==> src/rtl/piso_pkg.sv <==
// Shared types and helpers for the parallel-in/serial-out transmitter.
package piso_pkg;

  typedef enum logic {IDLE, SHIFT} piso_state_e;

  function automatic int unsigned cnt_w(input int unsigned data_width);
    return $clog2(data_width);
  endfunction

endpackage

==> src/rtl/piso_serializer.sv <==
// Parallel-in/serial-out transmitter: one bit per enabled cycle, back-to-back
// words without a gap, stall on en=0, synchronous flush.
module piso_serializer
  import piso_pkg::*;
#(
  parameter int unsigned SHIFT_LEFT = 1,
  parameter int unsigned DATA_WIDTH = 32
) (
  input  logic                  clk,
  input  logic                  rst_n,
  input  logic                  load_valid,
  output logic                  load_ready,
  input  logic [DATA_WIDTH-1:0] load_data,
  input  logic                  en,
  input  logic                  flush,
  output logic                  serial_out,
  output logic                  ser_we,
  output logic                  busy,
  output logic                  word_done
);

  localparam int unsigned   CW   = cnt_w(DATA_WIDTH);
  localparam logic [CW-1:0] LAST = CW'(DATA_WIDTH - 1);

  piso_state_e           state_q, state_d;
  logic [DATA_WIDTH-1:0] shift_q, shift_d;
  logic [CW-1:0]         bit_cnt, cnt_d;
  logic                  in_shift, last, step, load;

  always_comb begin
    in_shift   = (state_q == SHIFT);
    last       = (bit_cnt == LAST);
    step       = in_shift & en & ~flush;
    ser_we     = step;
    word_done  = step & last;
    busy       = in_shift;
    // flush gates ready in IDLE too, so a flushed cycle never reports an accept
    load_ready = ~flush & (~in_shift | (step & last));
    load       = load_valid & load_ready;
    serial_out = in_shift & ((SHIFT_LEFT != 0) ? shift_q[DATA_WIDTH-1] : shift_q[0]);

    state_d = state_q;
    shift_d = shift_q;
    cnt_d   = bit_cnt;
    if (flush) begin
      state_d = IDLE;
      shift_d = '0;
      cnt_d   = '0;
    end else if (load) begin
      state_d = SHIFT;
      shift_d = load_data;
      cnt_d   = '0;
    end else if (step) begin
      if (SHIFT_LEFT != 0) shift_d = {shift_q[DATA_WIDTH-2:0], 1'b0};
      else                 shift_d = {1'b0, shift_q[DATA_WIDTH-1:1]};
      if (last) begin
        state_d = IDLE;
        cnt_d   = '0;
      end else begin
        cnt_d = bit_cnt + CW'(1);
      end
    end
  end

  always_ff @(posedge clk or negedge rst_n) begin
    if (!rst_n) begin
      state_q <= IDLE;
      shift_q <= '0;
      bit_cnt <= '0;
    end else begin
      state_q <= state_d;
      shift_q <= shift_d;
      bit_cnt <= cnt_d;
    end
  end

endmodule

==> config.mk <==
export PLATFORM = asap7
export DESIGN_NAME = piso_serializer
export DESIGN_NICKNAME = d
export VERILOG_FILES = /design/src/rtl/piso_pkg.sv /design/src/rtl/piso_serializer.sv
export SDC_FILE = /design/constraint.sdc
export NUM_CORES = 1
export LEC_CHECK = 0
export BUFFER_PORTS_ARGS = -buffer_cell BUFx2_ASAP7_75t_R
export CAP_MARGIN = 20
export CORE_MARGIN = 1.2
export CORE_UTILIZATION = 35
export CORNER = WC
export DETAILED_ROUTE_END_ITERATION = 8
export PLACE_DENSITY = 0.69
export SETUP_SLACK_MARGIN = 10.0
export SLEW_MARGIN = 20
export SYNTH_ARGS = -nofsm -noshare
export SYNTH_HDL_FRONTEND = slang
export SYNTH_SLANG_ARGS = --single-unit
==> constraint.sdc <==
# times in ps, capacitances in fF
create_clock -name clk -period 375 [get_ports clk]
set_input_delay 93.75 -clock clk [delete_from_list [all_inputs] [get_ports clk]]
set_output_delay 93.75 -clock clk [all_outputs]
set_load 10 [all_outputs]
---- Word level (Yosys, flattened, before mapping) ----
Index checks and enable logic that the tools add are counted.
storage, ports and cells
  flip-flop bits (word level) ............. 38
  input port bits ......................... 37
  output and inout port bits .............. 5
operators by class
  $add $sub $neg .......................... 1
  equal/unequal tests ..................... 1
  multiplexer cells ....................... 11
  bitwise logic cells ..................... 9
  reductions and logical operators ........ 3
operators by type and width
  cell                 number
  $mux 32              3
  $mux 5               4
  $and 1x1->1          6
  $reduce_bool 3->1    2
  $add 5x1->5 const B  1
  $eq 5x5->1 const B   1
  $mux 1               4
  $not 1->1            2
  $reduce_and 2->1     1
  $or 1x1->1           1

---- Logic depth before layout (Yosys ltp) ----
Gate-level depths: netlist of run 1.
  depth in word-level cells ............... 8
  mapped depth ............................ 6

---- Worst setup path before layout of run 1 ----
OpenSTA, ideal clock, no wires.
  kind .................................... register to output
  start ................................... register state_q (netlist: busy)
  end ..................................... output word_done
  arrival time ............................ 394.5 ps
  required time ........................... 281.2 ps
  slack ................................... -113.2 ps
  cell stages (with the launch flop) ...... 6
  path buffers ............................ 2
  cell sequence ........................... DFFASRHQNx1 -> BUFx6f -> INVx4 -> AND3x2 -> BUFx3 -> AND4x1
between the ends
  word-level cells in the longest chain between the ends .. 3
ends and longest elaborated chain
  element                   line                   RTL
  from (decl)               piso_serializer.sv:25  piso_state_e state_q, state_d;
  from (signal assigned)    piso_serializer.sv:71  state_q <= state_d;
  $and 1x1->1 (2 in a row)  piso_serializer.sv:33  step = in_shift & en & ~flush;
  via ser_we                piso_serializer.sv:17  output logic ser_we,
  $and 1x1->1               piso_serializer.sv:35  word_done = step & last;
  to (decl)                 piso_serializer.sv:19  output logic word_done
The timed path passes the listed nets, and every way through them passes these cells.

---- Worst setup path after layout of run 1 ----
  start ................................... register bit_cnt[3]
  end ..................................... output load_ready
between the ends
  word-level cells in the longest chain between the ends .. 4
ends and longest elaborated chain
  element                 line                   RTL
  from (decl)             piso_serializer.sv:27  logic [CW-1:0] bit_cnt, cnt_d;
  from (signal assigned)  piso_serializer.sv:73  bit_cnt <= cnt_d;
  $eq 5x5->1              piso_serializer.sv:32  last = (bit_cnt == LAST);
  $and 1x1->1             piso_serializer.sv:38  load_ready = ~flush & (~in_shift | (step & last));
  $or 1x1->1              piso_serializer.sv:38
  $and 1x1->1             piso_serializer.sv:38
  to (decl)               piso_serializer.sv:12  output logic load_ready,
Every way passes these cells.

==> impl_metrics.csv, run 1 <==
group,metric,value,unit
timing,clock.fmax,2010,MHz
global_routing,grt_util_all_layers,0.0589,
status,failed_checks,"negative setup slack",
route,wl_m3,327,um
logic_synthesis,async_flop_share,1.00,
route,drtPass1Iterations,4,
cts,cts_sink_cnt,38,
timing,worst-slew-pin-transition,133,ps
timing,post-route-min-period,497,ps
route,wl_m2,274,um
die,placement_rows,34,
critical_path,timing.critical_path.slowest_stage_cell,"DFFASRHQNx1_ASAP7_75t_R",
logic_synthesis,synth_area_leader,"DFFASRHQNx1_ASAP7_75t_R",
timing,finalHoldWorstSlack,26.3,ps
timing,rsz0062_at_grt,"yes",
placed_design,dp_hpwl,472,um
logic_synthesis,synthesis.area_per_instance,0.129,sq um
critical_path,path_class,"reg2out",
hold_path,hp-class,"in2async",
placed_design,io_buffer_count,41,
logic_synthesis,ys_dominant_reg_cell,"DFFASRHQNx1_ASAP7_75t_R",
logic_synthesis,synth_comb_area_leader,"simple AND/OR/NAND/NOR gates",
cts,cts_tree,"done",
critical_path,startpoint_type,"register",
cts,cts_buffer_depth,2,
critical_path,critPathMaxFanout,2,
logic_synthesis,seq_area_frac_synth,0.448,
die,chipWidth,12.0,um
timing,timing.slew.headroom,0.584,
run,drv.max_cap_violation_count,0,
placed_design,placedInstanceArea,40.2,sq um
global_routing,maximum_number_of_pins_on_one_net_before_global_route_repair,35,
logic_synthesis,yosysWarnings,1,
critical_path,critical_path_required,281,ps
route,drt-wirelength-per-cell,1.61,um
route,top_layer,"M5",
placed_design,numPlacedInstances,407,
power,power.leakage,498,nW
placed_design,place_congestion,0.530,
cts,clock_buffers_created_by_tritoncts,5,
cts,clkLatencyLatePin,78,ps
die,start_util,0.369,
logic_synthesis,synthSimpleGateAreaFrac,0.405,
logic_synthesis,yosys_register_bits,38,
die,chipHeight,12.0,um
route,detail_route.iter0.violations,65,
global_routing,grt_pass1_wl,1130,um
final_layout,layout.cells.most_common_list,"AND3x1_ASAP7_75t_R (63), BUFx2_ASAP7_75t_R (61), DFFASRHQNx1_ASAP7_75t_R (38), TIEHIx1_ASAP7_75t_R (38), INVx1_ASAP7_75t_R (36)",
critical_path,reg2reg_from,"bit_cnt[2]",
route,dr_total_vias,2531,
final_layout,final_design_area_no_fill,43.7,sq um
timing,timing_max_transition_violations_final,0,
critical_path,critical_path.endpoint_type,"primary output",
die,design.core.area,87.2,sq um
final_layout,mostFrequentLayoutCell,"AND3x1_ASAP7_75t_R",
final_layout,final_layout_size_suffix_gt1_frac,0.315,
logic_synthesis,post-synth-top-area-fraction,0.448,
cts,clock_tree.root_cell,"BUFx2_ASAP7_75t_R",
timing,postLayoutSetupSlackWorst,-122,ps
route,drt-total-wl,693,um
logic_synthesis,post_synth_inst_count,250,
timing,timing.final.setup_violations,41,
final_layout,layout.nets,398,
logic_synthesis,synth-xor-area-share,0.0150,
critical_path,crit_path_cell_trace,"OR4x1, OR3x1, OA21x2, NOR2x2, BUFx6f",
power,pwr_density_cell,4120,nW/um^2
die,num_io_pins,42,
logic_synthesis,ys_top_cells_by_area,"DFFASRHQNx1_ASAP7_75t_R (45%), AND3x1_ASAP7_75t_R (17%), NOR2x1_ASAP7_75t_R (9.2%), OR3x1_ASAP7_75t_R (8.7%), INVx1_ASAP7_75t_R (5.0%)",
placed_design,place_worst_setup_slack,-46.6,ps
cts,ctsHtreeMaxLevel,2,
status,result_of_the_run,"finished, violations left",
timing,timing.setup.tns,-2819,ps
cts,clk_pin_slew,52,ps
logic_synthesis,area_fraction_in_compound_gates_after_synthesis,0.0313,
critical_path,cp_data_arrival_time,403,ps
route,detail_route.drc_violations,0,
global_routing,first_global_vias,2331,
logic_synthesis,syn_area,32.2,sq um
route,m4_length,68,um
power,max-vdd-ir-drop,0.00152,V
logic_synthesis,synth-adder-area-share,0,
route,postRouteAntennaNets,0,
logic_synthesis,synth_cell_type_count,25,
timing,layout_worst_path_cycle_share,1.33,
final_layout,area.growth.synth_to_final,35.8,%
critical_path,crit_start,"bit_cnt[3]",
timing,timing.final.hold_violations,0,
final_layout,final-instance-count-excl-fill,430,
final_layout,antennaDiodeCount,0,
critical_path,timing.critical_path.slowest_cell_delay,103,ps
die,die_area,144,sq um
global_routing,gr-total-overflow,0,
route,vias_per_std_cell,5.89,
timing,clock-skew-final,6.72,ps
[worst max-delay path: cells and delay by family (launching register included)]
kind	cells	cell delay, ps
and+or+nand+nor	3	139
DFF	1	103
AOI/OAI and AO/OA	1	47
buffers and inverters	1	35
[synth_stat cells, types with 2 or more instances]
cell and instances:
OR3x1_ASAP7_75t_R 32, OR4x1_ASAP7_75t_R 3, AND2x2_ASAP7_75t_R 7, NAND2x1_ASAP7_75t_R 3, BUFx6f_ASAP7_75t_R 4, OA21x2_ASAP7_75t_R 2, AND4x1_ASAP7_75t_R 2, DFFASRHQNx1_ASAP7_75t_R 38
NOR2x1_ASAP7_75t_R 34, BUFx3_ASAP7_75t_R 4, AND3x1_ASAP7_75t_R 63, INVx1_ASAP7_75t_R 37, BUFx2_ASAP7_75t_R 8, XNOR2x2_ASAP7_75t_R 2
[final cells by class]
cell class | count | area, sq um
clock buffers | 8 | 0.889
fillers | 464 | 43.6
inverters | 38 | 1.74
multi-input cells | 157 | 15.0
flip-flops and latches | 38 | 14.4
well taps | 68 | 1.98
tie cells | 38 | 1.66
repair buffers | 83 | 8.02
[layer usage]
metal  vias to the layer above  GRT usage
M1                         997          -
M2                        1359      0.139
M3                         151      0.111
M4                          24     0.0216
M5                           0     0.0162
M6                           0          0
M7                           -          0
[per-stage QoR]
step | util | power (mW)
floorplan | - | 0.101
global placement | 0.456 | 0.113
detailed placement | 0.461 | 0.114
CTS | 0.488 | 0.179
global route | 0.501 | 0.187
finish | 0.501 | 0.180
[logic make-up after synthesis]
| logic type | Yosys count |
|---|---|
| simple gates | 147 |
| buf+inv | 54 |
| other cells | 1 |
| compound gates | 7 |
| flops | 38 |
| xor+xnor | 3 |
[path summary, 6_finish.rpt]
path                               end  slack (ps)  depth (start not counted)
setup / recovery            load_ready        -122                          5
min in group clk            shift_q[0]          37                          3
hold / removal             shift_q[12]          26                          2
max in group asynchronous  shift_q[30]         216                          4
setup reg to reg            shift_q[6]         -83                          9
hold reg to reg             shift_q[0]          81                          1
[sequential cells by signal, indices dropped and copies added (netlist names)]
register / flops
bit_cnt: 5
busy: 1
shift_q: 32
[what timing repair did]
item	4_1_cts	5_1_grt
endpoints found under the setup margin	41	41
hold buffers	0	1
setup buffers	4	7
resized for setup	33	15
endpoints found under the hold margin	0	8
cloned	3	0
pin swaps	3	7
[power by group]
part | internal, mW | total (mW) | switching, mW
Combinational | 0.0234 | 0.0485 | 0.0248
Sequential | 0.0657 | 0.0698 | 0.00410
Clock | 0.0316 | 0.0617 | 0.0301
Total | 0.121 | 0.180 | 0.0589
No activity file was read; power rests on OpenSTA's default activity.
==> inputs of run 2 (changes only) <==
--- a/config.mk
+++ b/config.mk
@@ -11,7 +11,6 @@
 export CORE_UTILIZATION = 35
 export CORNER = WC
 export DETAILED_ROUTE_END_ITERATION = 8
-export PLACE_DENSITY = 0.69
 export SETUP_SLACK_MARGIN = 10.0
 export SLEW_MARGIN = 20
 export SYNTH_ARGS = -nofsm -noshare
==> run 2 against run 1 <==
Compared with the run above: clock power down 5.8%; total power down 2.6%; via count decreased by 2.5%; highest routed layer unchanged; combinational power down 2%; worst hold slack lost 1.0 ps; flip-flop and latch count stayed put; the run still ends with negative setup slack unresolved; critical path depth is the same.
==> impl_metrics.csv, run 2 (synthesis results as in run 1) <==
group,metric,value,unit
critical_path,startpoint_type,"register",
cts,clock_tree.root_cell,"BUFx2_ASAP7_75t_R",
power,power.leakage,484,nW
die,placement_rows,34,
placed_design,dp_hpwl,460,um
die,chipWidth,12.0,um
timing,timing.setup.tns,-942,ps
critical_path,critical_path_required,281,ps
die,start_util,0.369,
cts,cts_sink_cnt,38,
final_layout,mostFrequentLayoutCell,"AND3x1_ASAP7_75t_R",
critical_path,critical_path.endpoint_type,"primary output",
run,drv.max_cap_violation_count,0,
power,pwr_density_cell,4100,nW/um^2
cts,ctsHtreeMaxLevel,2,
timing,worst-slew-pin-transition,140,ps
timing,clock.fmax,2040,MHz
final_layout,fin_util,0.490,
placed_design,place_worst_setup_slack,-42.9,ps
power,totalPowerFinal,0.175,mW
timing,post-route-min-period,489,ps
final_layout,layout.cells.most_common_list,"AND3x1_ASAP7_75t_R (63), BUFx2_ASAP7_75t_R (52), DFFASRHQNx1_ASAP7_75t_R (38), TIEHIx1_ASAP7_75t_R (38), INVx1_ASAP7_75t_R (36)",
route,drt-total-wl,683,um
timing,rsz0062_at_grt,"yes",
critical_path,r2r_cells,7,
die,design.core.area,87.2,sq um
critical_path,cp_data_arrival_time,395,ps
final_layout,area.growth.synth_to_final,33.0,%
cts,cts_buffer_depth,2,
route,detail_route.iter0.violations,67,
route,drt-wirelength-per-cell,1.62,um
route,m4_length,46,um
die,die_area,144,sq um
global_routing,maximum_number_of_pins_on_one_net_before_global_route_repair,35,
timing,timing_max_transition_violations_final,0,
route,wl_m2,281,um
route,drtPass1Iterations,2,
final_layout,layout.nets,389,
cts,clk_pin_slew,48,ps
global_routing,gr-total-overflow,0,
cts,clock_buffers_created_by_tritoncts,5,
cts,cts_tree,"done",
cts,clkLatencyLatePin,80,ps
power,max-vdd-ir-drop,0.00145,V
critical_path,r2r_endpoint,"shift_q[22]",
final_layout,antennaDiodeCount,0,
placed_design,io_buffer_count,41,
timing,timing.final.hold_violations,0,
timing,layout_worst_path_cycle_share,1.30,
status,result_of_the_run,"finished, violations left",
final_layout,largest_register,"shift_q",
global_routing,grt_util_all_layers,0.0591,
route,wl_m3,326,um
die,chipHeight,12.0,um
critical_path,path_class,"reg2out",
timing,timing.final.setup_violations,36,
route,postRouteAntennaNets,0,
placed_design,place_congestion,0.526,
critical_path,reg2reg_setup_slack,-28,ps
timing,postLayoutSetupSlackWorst,-114,ps
route,vias_per_std_cell,5.86,
route,dr_total_vias,2467,
cts,postCtsHoldBufs,0,
placed_design,numPlacedInstances,404,
status,failed_checks,"negative setup slack",
global_routing,grt_pass1_wl,1150,um
final_layout,final-instance-count-excl-fill,421,
final_layout,final_layout_size_suffix_gt1_frac,0.295,
final_layout,fill_cells,496,
die,num_io_pins,42,
final_layout,largest_reg_flops,32,
route,detail_route.drc_violations,0,
hold_path,hp-class,"in2async",
timing,timing.slew.headroom,0.563,
critical_path,critPathMaxFanout,2,
timing,clock-skew-final,10.2,ps
global_routing,first_global_vias,2400,
critical_path,reg2reg_from,"busy",
-- run 2: cell count changes in the layout (fill, tap and decap cells not counted), sizes merged --
cell,before,now
BUF,91,82
-- run 2: metrics by stage --
| step | instance area, sq um | hold slack, ps |
|---|---|---|
| floorplan | 34.2 | 65.5 |
| global placement | 39.8 | 82.4 |
| detailed placement | 39.8 | 84.0 |
| CTS | 42.5 | 23.6 |
| global route | 42.8 | 20.1 |
| finish | 42.8 | 25.3 |
-- run 2: per-layer routing --
layer | part of all wire | vias up | global-route usage
M6 | 0 | 0 | 0
M2 | 0.41 | 1351 | 0.139
M4 | 0.067 | 28 | 0.0170
M5 | 0.040 | 0 | 0.0189
M3 | 0.48 | 109 | 0.113
M7 | 0 | - | 0
M1 | - | 979 | -
-- run 2: worst max path at each step --
stage,startpoint,slack (ps),endpoint
6_report,bit_cnt[3],-114,load_ready
5_1_grt,bit_cnt[0],-134,load_ready
4_1_cts,bit_cnt[3],-120,load_ready
3_5_place_dp,bit_cnt[3],-43,load_ready
3_3_place_gp,bit_cnt[3],-41,load_ready
2_1_floorplan,bit_cnt[0],-46,load_ready
-- run 2: worst max-delay path, cell delays in order (launching register included) --
cell and delay [ps]:
DFFASRHQNx1_ASAP7_75t_R 101, OR4x1_ASAP7_75t_R 67, OR3x1_ASAP7_75t_R 51, OA21x2_ASAP7_75t_R 47, NOR2x2_ASAP7_75t_R 17, BUFx6f_ASAP7_75t_R 34
-- run 2: area by class of cell --
class                           count  area, sq um  share of cell area
Clock buffer                        8        0.816              0.0191
Tie cell                           38         1.66              0.0388
Sequential cell                    38         14.4               0.337
Tap cell                           68         1.98              0.0463
Timing Repair Buffer               74         7.38               0.172
Multi-Input combinational cell    157         14.8               0.346
Inverter                           38         1.74              0.0405
-- run 2: power breakdown --
| part | internal [mW] | leakage, nW | total [mW] | switching (mW) |
|---|---|---|---|---|
| clock | 0.0284 | 13.2 | 0.0581 | 0.0297 |
| sequential | 0.0657 | 74.4 | 0.0696 | 0.00384 |
| combinational | 0.0226 | 397 | 0.0477 | 0.0247 |
| total | 0.117 | 484 | 0.175 | 0.0582 |
-- run 2: repair_timing --
action                     4_1_cts  5_1_grt
gates resized for setup         41        8
pin swaps                       31        5
gates cloned                     4        0
setup buffers                    4        5
setup endpoints to repair       39       39
